`config.mk`:
```
export PLATFORM = asap7
export DESIGN_NAME = fifo_wr_arbiter
export DESIGN_NICKNAME = d
export VERILOG_FILES = /design/src/rtl/fifo_wr_arbiter.sv
export SDC_FILE = /design/constraint.sdc
export NUM_CORES = 1
export LEC_CHECK = 0
export ABC_AREA = 1
export BUFFER_PORTS_ARGS = -buffer_cell BUFx3_ASAP7_75t_R
export CAP_MARGIN = 20
export CORE_AREA = 1 1 9.1 9.3
export CORNER = WC
export DETAILED_ROUTE_END_ITERATION = 12
export DIE_AREA = 0 0 10.1 10.3
export PLACE_DENSITY = 0.95
export RECOVER_POWER = 25
export REMOVE_ABC_BUFFERS = 1
export SLEW_MARGIN = 20
export SYNTH_ARGS = -nofsm -noshare
export SYNTH_HDL_FRONTEND = slang
export SYNTH_SLANG_ARGS = --single-unit
```
`constraint.sdc`:
```
# times in ps, capacitances in fF
create_clock -name clk -period 680 [get_ports clk]
set_input_delay 34 -clock clk [delete_from_list [all_inputs] [get_ports clk]]
set_output_delay 34 -clock clk [all_outputs]
set_load 0.5 [all_outputs]
```
`src/rtl/fifo_wr_arbiter.sv`:
```
// Round-robin, burst-locked arbiter sharing one FIFO write port among NREQ producers.
// A grant is held until the burst's last beat or MAX_BURST beats, then one IDLE cycle re-arbitrates.
module fifo_wr_arbiter #(
  parameter int NREQ      = 4,
  parameter int DW        = 32,
  parameter int MAX_BURST = 8
) (
  input  logic                      clk,
  input  logic                      rst,
  input  logic [NREQ-1:0]           req_valid,
  input  logic [NREQ*DW-1:0]        req_data,
  input  logic [NREQ-1:0]           req_last,
  output logic [NREQ-1:0]           req_ready,
  input  logic                      fifo_full,
  output logic                      fifo_wen,
  output logic [DW-1:0]             fifo_din,
  output logic [$clog2(NREQ)-1:0]   grant_id,
  output logic                      busy,
  output logic                      burst_done
);

  localparam int IW = $clog2(NREQ);
  localparam int CW = $clog2(MAX_BURST) + 1;

  typedef enum logic {
    IDLE  = 1'b0,
    BURST = 1'b1
  } state_t;

  state_t          state_q, state_d;
  logic [IW-1:0]   grant_q, grant_d;
  logic [IW-1:0]   last_grant_q, last_grant_d;
  logic [CW-1:0]   beat_cnt_q, beat_cnt_d;
  logic            burst_done_q, burst_done_d;

  logic [DW-1:0]   data_arr [NREQ];
  logic [2*NREQ-1:0] valid_dbl;
  logic [NREQ-1:0] valid_rot;
  int              pick_off;
  int              pick_int;
  logic [IW-1:0]   pick;
  logic            accept;
  logic            end_burst;

  generate
    for (genvar gi = 0; gi < NREQ; gi++) begin : g_req
      assign data_arr[gi]  = req_data[gi*DW +: DW];
      assign req_ready[gi] = (state_q == BURST) && (grant_q == IW'(gi)) && !fifo_full;
    end
  endgenerate

  // Rotate the valid vector so bit 0 is the requester right after the last grant;
  // the lowest set bit is then the round-robin winner.
  assign valid_dbl = {req_valid, req_valid};
  assign valid_rot = NREQ'(valid_dbl >> (int'(last_grant_q) + 1));

  always_comb begin
    pick_off = 0;
    for (int i = NREQ - 1; i >= 0; i--) begin
      if (valid_rot[i]) pick_off = i;
    end
    pick_int = (int'(last_grant_q) + 1 + pick_off) % NREQ;
  end

  assign pick = IW'(pick_int);

  assign accept    = (state_q == BURST) && req_valid[grant_q] && !fifo_full;
  assign end_burst = accept && (req_last[grant_q] || (beat_cnt_q == CW'(MAX_BURST - 1)));

  assign fifo_wen   = accept;
  assign fifo_din   = (state_q == BURST) ? data_arr[grant_q] : '0;
  assign busy       = (state_q == BURST);
  assign grant_id   = grant_q;
  assign burst_done = burst_done_q;

  always_comb begin
    state_d      = state_q;
    grant_d      = grant_q;
    last_grant_d = last_grant_q;
    beat_cnt_d   = beat_cnt_q;
    burst_done_d = 1'b0;
    case (state_q)
      IDLE: begin
        if (|req_valid) begin
          grant_d    = pick;
          beat_cnt_d = '0;
          state_d    = BURST;
        end
      end
      BURST: begin
        if (accept) beat_cnt_d = beat_cnt_q + 1'b1;
        if (end_burst) begin
          last_grant_d = grant_q;
          burst_done_d = 1'b1;
          state_d      = IDLE;
        end
      end
      default: state_d = IDLE;
    endcase
  end

  // last_grant resets to the top index so requester 0 wins the first scan.
  always_ff @(posedge clk or posedge rst) begin
    if (rst) begin
      state_q      <= IDLE;
      grant_q      <= '0;
      last_grant_q <= IW'(NREQ - 1);
      beat_cnt_q   <= '0;
      burst_done_q <= 1'b0;
    end else begin
      state_q      <= state_d;
      grant_q      <= grant_d;
      last_grant_q <= last_grant_d;
      beat_cnt_q   <= beat_cnt_d;
      burst_done_q <= burst_done_d;
    end
  end

endmodule

```
# Yosys cells after proc, flatten, opt, wreduce, memory -nomap -nowiden
# Index checks and enable logic that the tools add are counted.
# word_totals
ff_bits	10
latchBits	0
ram_bits	0
mem_bits_ro	0
in_bits	139
out_inout_bits	41
word_cells	57
n_memories	0
# op_classes
addsub	3
n_mul	0
n_div	0
n_lt_le_gt_ge	2
eq_ne	6
n_shift	1
mux	20
n_bitwise	2
n_reduce_logical	18
# ops
op	count
2-to-1 mux 32 bit	3
binary-select mux 32 bit (select 2 bit)	1
logical AND 1 bit	11
2-to-1 mux 2 bit	4
2-to-1 mux 4 bit	2
one-hot mux 4 bit (2 select lines)	1
>> shifter 8 x 3 -> 4 bit	1
2-to-1 mux 1 bit	6
AND reduction 2 bit	3
adder 4 x 1 -> 4 bit (second input constant)	1
binary-select mux 1 bit (select 2 bit)	2
equality test 2 bit (second input constant)	2
equality test 4 x 3 -> 1 bit (second input constant)	1
OR reduction 4 bit	1
adder 2 x 1 -> 3 bit (second input constant)	1
greater-or-equal comparator 3 bit (second input constant)	1
less-than comparator 2 x 3 -> 1 bit (second input constant)	1
inverter 2 -> 3 bit	1
adder 2 bit	1
equality test 2 x 1 -> 1 bit (second input constant)	1
logical NOT 2 bit	1
!= test 2 x 1 -> 1 bit (second input constant)	1
!= test 2 bit (second input constant)	1
one-hot mux 1 bit (2 select lines)	1
other kinds (3)	3

# Logic depth before layout (Yosys ltp)
# Gate-level depths: netlist of run 1.
# logic_depth
word_depth	7
depth_mapped	11
mapped_depth_nobuf	10

# Least setup slack after synthesis of run 1
# OpenSTA, ideal clock, no wires.
# synth_path
kind	flip-flop to flip-flop
start	register grant_q[1] (netlist: grant_id[1])
end	register beat_cnt_q[2]
setup_ps	34.3
t_arrival_ps	377.5
t_required_ps	645.7
slack_ps	268.2
stages_incl_launch_ff	8
n_path_buf	0
period_less_slack_ps	411.8
path_cell_list	DFFASRHQNx1 -> NOR2x2 -> AOI22x1 -> INVx2 -> OAI21x1 -> AND2x2 -> AO21x1 -> OA21x2
# synth_via
elab_chain_len	6
# synth_lines
element	line	source
start: declaration	31	logic [IW-1:0] grant_q, grant_d;
start signal: assignment	112	grant_q <= grant_d;
binary-select mux 1 bit (select 2 bit)	67	assign accept = (state_q == BURST) && req_valid[grant_q] && !fifo_full;
2-to-1 mux 1 bit (not written as such)	67	
logical AND 1 bit (2 in a row)	67	
!= test 2 x 1 -> 1 bit (no line)	n/a	
AND reduction 2 bit (no line)	n/a	
end signal: assignment	114	beat_cnt_q <= beat_cnt_d;
end: declaration	33	logic [CW-1:0] beat_cnt_q, beat_cnt_d;
# No other way between the ends. The select of a mux whose other input is x is not followed.
# A chain may end at the register's enable or synchronous reset.

# Worst setup path after layout of run 1
# layout_path
start	register grant_q[0] (netlist: grant_id[0])
end	output port fifo_din[27]
# layout_via
elab_chain_len	5
# layout_lines
element	line	source
inverter 2 -> 3 bit (not written as such)	71	assign fifo_din = (state_q == BURST) ? data_arr[grant_q] : '0;
binary-select mux 32 bit (select 2 bit)	71	
2-to-1 mux 32 bit (not written as such) (2 in a row)	71	
2-to-1 mux 32 bit	71	
end: declaration	16	output logic [DW-1:0] fifo_din,
# No other way between the ends. The select of a mux whose other input is x is not followed.

==> run summary, run 1 <==
outcome: completed
Hold/Removal Path Class: in -> async
Layout Skew: 3.697 ps
TritonCTS clock tree: done
post-CTS setup buffers: 0
CP Capture Type: primary output
drt pass-1 iters: 3
die width: 10.10 µm
DRC Markers: 0
PortBufs: 179
pin count of the biggest net entering global routing: 36
M3 Use GR: 23.43%
Setup crit start kind: flip-flop
post-synthesis instance total: 239
Rel. slew slack: 25.54%
fin. max-slew vios: 0
Yosys reg bits: 10
pre-CTS WS: 173.2 ps
GRT overflow: 0
Core Util, Final: 68.34%
RR Endpoint: beat_cnt_q[2]
core footprint: 65.17 µm²
Worst path depth: 5
worst-path maximum fanout: 20
Buf/Inv on CP: 2
DP HPWL: 900.4 µm
crit path DAT: 528 ps
hold buffer count at CTS: 0
fillers: 374
Root Buffer: BUFx2
post-CTS sizing: 0
CP delay by family, top: flip-flops
ANT cells: 0
VDD IR max: 1.965 mV
Critical Path Start: grant_id[0]
reg2reg start: grant_id[0]
CTS Sinks: 10
num rows: 30
M2 GRT Util: 23.84%
Starting Density: 43.40%
worst-skew pair later-pin latency: 59 ps
die area: 104.0 µm²
Synth cell types: 27
WS Path Type: reg -> out
Die H: 10.30 µm
sequential cell area fraction in the yosys report: 13.40%
CTS H-tree lvls: 1
syn_area_per_cell: 0.1183 µm²
global-route wire length before repair: 1.605 mm
antenna viol nets, final: 0
top_reg_cell synth: DFFASRHQNx1
fraction of registers with async set/reset: 100.0%
Vias: 3184
drt via density: 6.760
vias in the first global route: 3123
fmax: 1.780 GHz
Period minus WS final: 561.7 ps
gpl congestion: 0.5927
WL per Instance: 2.253 µm
boundary pin count: 180
crit path to: fifo_din[27]
share of cells above drive strength 1: 59.37%
GR peak layer: M2
Tcrit/Tclk final: 82.60%
Synth Warn #: 1
crit-path cells: NOR2x2 -> BUFx2 -> AO22x1 -> OA21x2 -> BUFx3
clock slew at reported path FFs: 31 ps
GR Util All Layers: 12.10%
DR iter-0 viols: 48
synthesized cell area: 28.29 µm²
PD cells: 6608 nW/µm²
RSZ-0062 raised after global routing: false
CTS Buf Count: 3
worst setup margin: 118.3 ps
Worst Path Required: 646 ps
slowest CP cell: DFFASRHQNx1
Area growth, synth to finish: 57.48%
CP peak stage delay: 167 ps
M4 usage: 5.494%
nets: 551
r2r setup slk: 143 ps
max_cap viols: 0
final WL: 1.061 mm
R2R depth: 7
final setup violation count: 0
total power: 0.2943 mW
final hold vios: 0
worst-margin pin slew: 238.3 ps
Longest Clk Path Bufs: 2
Static Leak: 525.7 nW
final setup TNS: 0 ps
worst register-to-register path: stages (launching register included):
cell and delay, ps:
DFFASRHQNx1 166, AND2x2 113, AOI22x1 53, INVx1 22
OAI21x1 46, AND2x2 53, AO21x1 27, OA21x2 32
state kept, by name, summed over array words and instances, names as in the netlist:
signal        cells
beat_cnt_q        4
burst_done        1
last_grant_q      2
busy              1
grant_id          2
area by class of cell:
cell class	count	area (µm²)	share of cell area, %
clock buffer	4	0.3937	0.8838
inverter	18	1.021	2.291
multi-input combinational	186	21.27	47.76
sequential	10	3.791	8.511
tap	60	1.750	3.928
tie	10	0.4374	0.9820
timing repair buffer	183	15.88	35.65
layer usage:
metal / vias to the layer above / wire, µm
M1: 1217 / -
M2: 1594 / 299
M3: 280 / 457
M4: 93 / 205
M5: 0 / 99
M6: 0 / 0
M7: - / 0
kinds of logic after synthesis:
kind of cell	Yosys count	synth area share (%)
buffers and inverters	42	11.03
flip-flops	10	13.40
other	1	0.1546
XOR/XNOR	1	0.5670
AO/OA/AOI/OAI	133	56.96
AND/OR/NAND/NOR	52	17.89
cells in the mapped netlist (3+ instances only):
library cell | count | area [µm²]
NOR2x2 | 4 | 0.5832
OAI21x1 | 14 | 1.633
NOR2x1 | 13 | 1.137
AOI22x1 | 5 | 0.7290
AND2x2 | 10 | 0.8748
BUFx2 | 20 | 1.458
NAND2x1 | 19 | 1.662
AO22x1 | 64 | 8.398
NOR3x1 | 3 | 0.4811
DFFASRHQNx1 | 10 | 3.791
INVx1 | 14 | 0.6124
AOI21x1 | 10 | 1.166
OA21x2 | 35 | 3.572
layout by cell type (no fill, tap or decap):
| cell | instances |
|---|---|
| AND2x2 | 11 |
| AO22x1 | 64 |
| OA211x2 | 1 |
| NOR2x2 | 4 |
| INVx1 | 14 |
| OAI21x1 | 14 |
| AOI211x1 | 1 |
| BUFx8 | 1 |
| INVx2 | 2 |
| DFFASRHQNx1 | 10 |
| OA21x2 | 35 |
| BUFx3 | 174 |
| AO21x1 | 2 |
| NOR2x1 | 13 |
| NOR3x1 | 3 |
| INVx5 | 1 |
| AOI22x1 | 5 |
| NAND2x1 | 19 |
| OR3x1 | 2 |
| XOR2x2 | 1 |
| INVx11 | 1 |
| BUFx2 | 12 |
| TIEHIx1 | 10 |
| AO22x2 | 1 |
| AOI21x1 | 10 |
worst min path at each step:
stage	end	slack (ps)
3_5_place_dp	grant_id[0]	73
6_report	grant_id[1]	3
3_3_place_gp	beat_cnt_q[3]	72
2_1_floorplan	beat_cnt_q[0]	40
5_1_grt	grant_id[1]	4
4_1_cts	grant_id[0]	2
where the power goes:
part / internal [mW] / switching (mW) / total, mW
Combinational: 0.139 / 0.107 / 0.247
Clock: 0.00736 / 0.00482 / 0.0122
Sequential: 0.0222 / 0.0130 / 0.0353
Total: 0.169 / 0.125 / 0.294
through the flow:
stage	hold WS [ps]	std cells	area, µm²
2_1_floorplan	40.38	224	26.58
3_3_place_gp	71.53	467	44.28
3_5_place_dp	72.59	467	44.28
4_1_cts	2.237	471	44.67
5_1_grt	4.244	471	44.54
6_report	2.965	471	44.54
Note: power is estimated with default switching activity, not from simulation.
==> inputs of run 2 (changes only) <==
- CORE_AREA: 1 1 9.1 9.3 -> 1 1 9.8 10
- DIE_AREA: 0 0 10.1 10.3 -> 0 0 10.8 11
- PLACE_DENSITY: 0.95 -> 0.88
- clock period: 680 -> 500 ps (I/O delays scaled with it)
==> run summary, run 2 (synthesized netlist as in run 1, its figures left out) <==
DRC Markers: 0 (unchanged)
vias in the first global route: 3141 (+0.58%)
crit path DAT: 452 ps (-76 ps)
commonest non-fill, non-tap cells in the layout: 179 x BUFx3, 64 x AO22x1, 35 x OA21x2
share of cells above drive strength 1: 60.05% (+0.68 points)
r2r setup slk: 32 ps (-111 ps)
crit-path cells: BUFx2 -> NOR2x2 -> BUFx3 -> AO22x1 -> OA21x2 -> BUFx3
core footprint: 77.94 µm² (+20%)
Tcrit/Tclk final: 95.38%
Longest Clk Path Bufs: 2 (unchanged)
DR iter-0 viols: 69 (+44%)
CTS H-tree lvls: 1 (unchanged)
CTS Buf Count: 3 (unchanged)
final setup TNS: 0 ps (unchanged)
Vias: 3162 (-0.69%)
final setup violation count: 0 (unchanged)
die width: 10.80 µm (+6.9%)
max_cap viols: 0 (unchanged)
Static Leak: 535.8 nW (+1.9%)
CP Capture Type: primary output
Core Util, Final: 58.06% (-10 points)
clock slew at reported path FFs: 27 ps (-4 ps)
fmax: 2.097 GHz
most common cell after layout, fill and taps aside: BUFx3
boundary pin count: 180 (unchanged)
R2R depth: 8 (+1)
DP HPWL: 871.3 µm (-3.2%)
fin. max-slew vios: 0 (unchanged)
GR Util All Layers: 9.911% (-2.2 points)
most flop-heavy register: beat_cnt_q
Area growth, synth to finish: 60.00%
die area: 118.8 µm² (+14%)
worst-skew pair later-pin latency: 56 ps (-2 ps)
TritonCTS clock tree: done
Worst Path Required: 475 ps (-171 ps)
Final Instance Area: 45.26 µm² (+1.6%)
antenna viol nets, final: 0 (unchanged)
GRT overflow: 0 (unchanged)
Starting Density: 36.29% (-7.1 points)
RR Endpoint: last_grant_q[1]
Area after DPL: 44.91 µm² (+1.4%)
Setup crit start kind: flip-flop
global-route wire length before repair: 1.511 mm (-5.9%)
gpl congestion: 0.5504 (-7.1%)
VDD IR max: 2.179 mV (+11%)
final hold vios: 0 (unchanged)
Hold/Removal Path Class: in -> async
PD cells: 8832 nW/µm² (+34%)
slowest CP cell: DFFASRHQNx1
Period minus WS final: 476.9 ps
PortBufs: 179 (unchanged)
Die H: 11 µm (+6.8%)
drt pass-1 iters: 2 (-1)
outcome: completed
WL per Instance: 2.116 µm (-6.1%)
CP peak stage delay: 83 ps (-84 ps)
WS Path Type: reg -> out
nets: 559 (+1.5%)
most frequent CP cell: BUFx3
final WL: 1.024 mm (-3.5%)
CTS Sinks: 10 (unchanged)
Root Buffer: BUFx2
worst-path maximum fanout: 27 (+35%)
reg2reg start: grant_id[0]
RSZ-0062 raised after global routing: false
num rows: 33 (+10%)
drt via density: 6.533 (-3.4%)
ANT cells: 0 (unchanged)
Layout Skew: 3.302 ps (-0.3950 ps)
worst-margin pin slew: 192.3 ps (-46.02 ps)
Rel. slew slack: 39.92% (+14 points)
number of flip-flops in the largest register: 4 (unchanged)
pin count of the biggest net entering global routing: 35 (-2.8%)
## run 2: changes by cell type in the layout (fill, tap and decap cells not counted)
cell	change
BUFx2	+3
BUFx8	-1
AND2x2	-1
BUFx3	+5
AND2x4	+1
## run 2: final cells by class
class	count	area (µm²)
Clock buffer	3	0.2187
Multi-Input combinational cell	186	21.33
Inverter	18	1.021
Tie cell	10	0.4374
Fill cell	436	32.69
Tap cell	66	1.925
Timing Repair Buffer	191	16.53
Sequential cell	10	3.791
## run 2: routing by layer
layer | up-vias | wire [µm] | track usage [%]
M2 | 1564 | 297 | 19.67
M6 | 0 | 0 | 0
M4 | 90 | 190 | 4.063
M7 | - | 0 | 0
M1 | 1232 | - | -
M3 | 276 | 444 | 19.61
M5 | 0 | 91 | 5.143
## run 2: per-stage QoR
| step | setup WS [ps] | power (mW) | hold WS, ps | instances |
|---|---|---|---|---|
| CTS | 1.602 | 0.4005 | 21.30 | 483 |
| floorplan | -2.159 | 0.2668 | 31.38 | 224 |
| global placement | 45.19 | 0.3850 | 62.76 | 479 |
| finish | 23.08 | 0.3997 | 22.85 | 484 |
| detailed placement | 34.93 | 0.3898 | 65.41 | 479 |
| global route | 9.421 | 0.4182 | 28.15 | 484 |
## run 2: worst max-delay path by stage
| stage | startpoint | end | slack (ps) | depth (start not counted) |
|---|---|---|---|---|
| after floorplan | last_grant_q[1] | grant_id[0] | -2 | 7 |
| after global routing | grant_id[0] | fifo_din[9] | 9 | 6 |
| final | grant_id[0] | fifo_din[4] | 23 | 6 |
| after detailed placement | grant_id[0] | last_grant_q[1] | 35 | 8 |
| after CTS | grant_id[1] | fifo_din[16] | 2 | 6 |
| after global placement | grant_id[0] | last_grant_q[1] | 45 | 8 |
## run 2: power breakdown
group,switching (mW),internal (mW)
combinational,0.158,0.194
sequential,0.00657,0.0303
clock,0.00571,0.00480
## run 2: what timing repair did
action	in CTS	in global routing
hold buffers	1	0
hold endpoints to repair	8	0
endpoints found under the setup margin	0	32
setup buffers	0	1
gates resized for setup	0	3
## run 2: worst max-delay path: cells and delay by family (launching register included)
kind,cells,cell delay (ps)
AOI/OAI and AO/OA,2,92
buffers and inverters,3,160
and+or+nand+nor,1,52
DFF,1,83
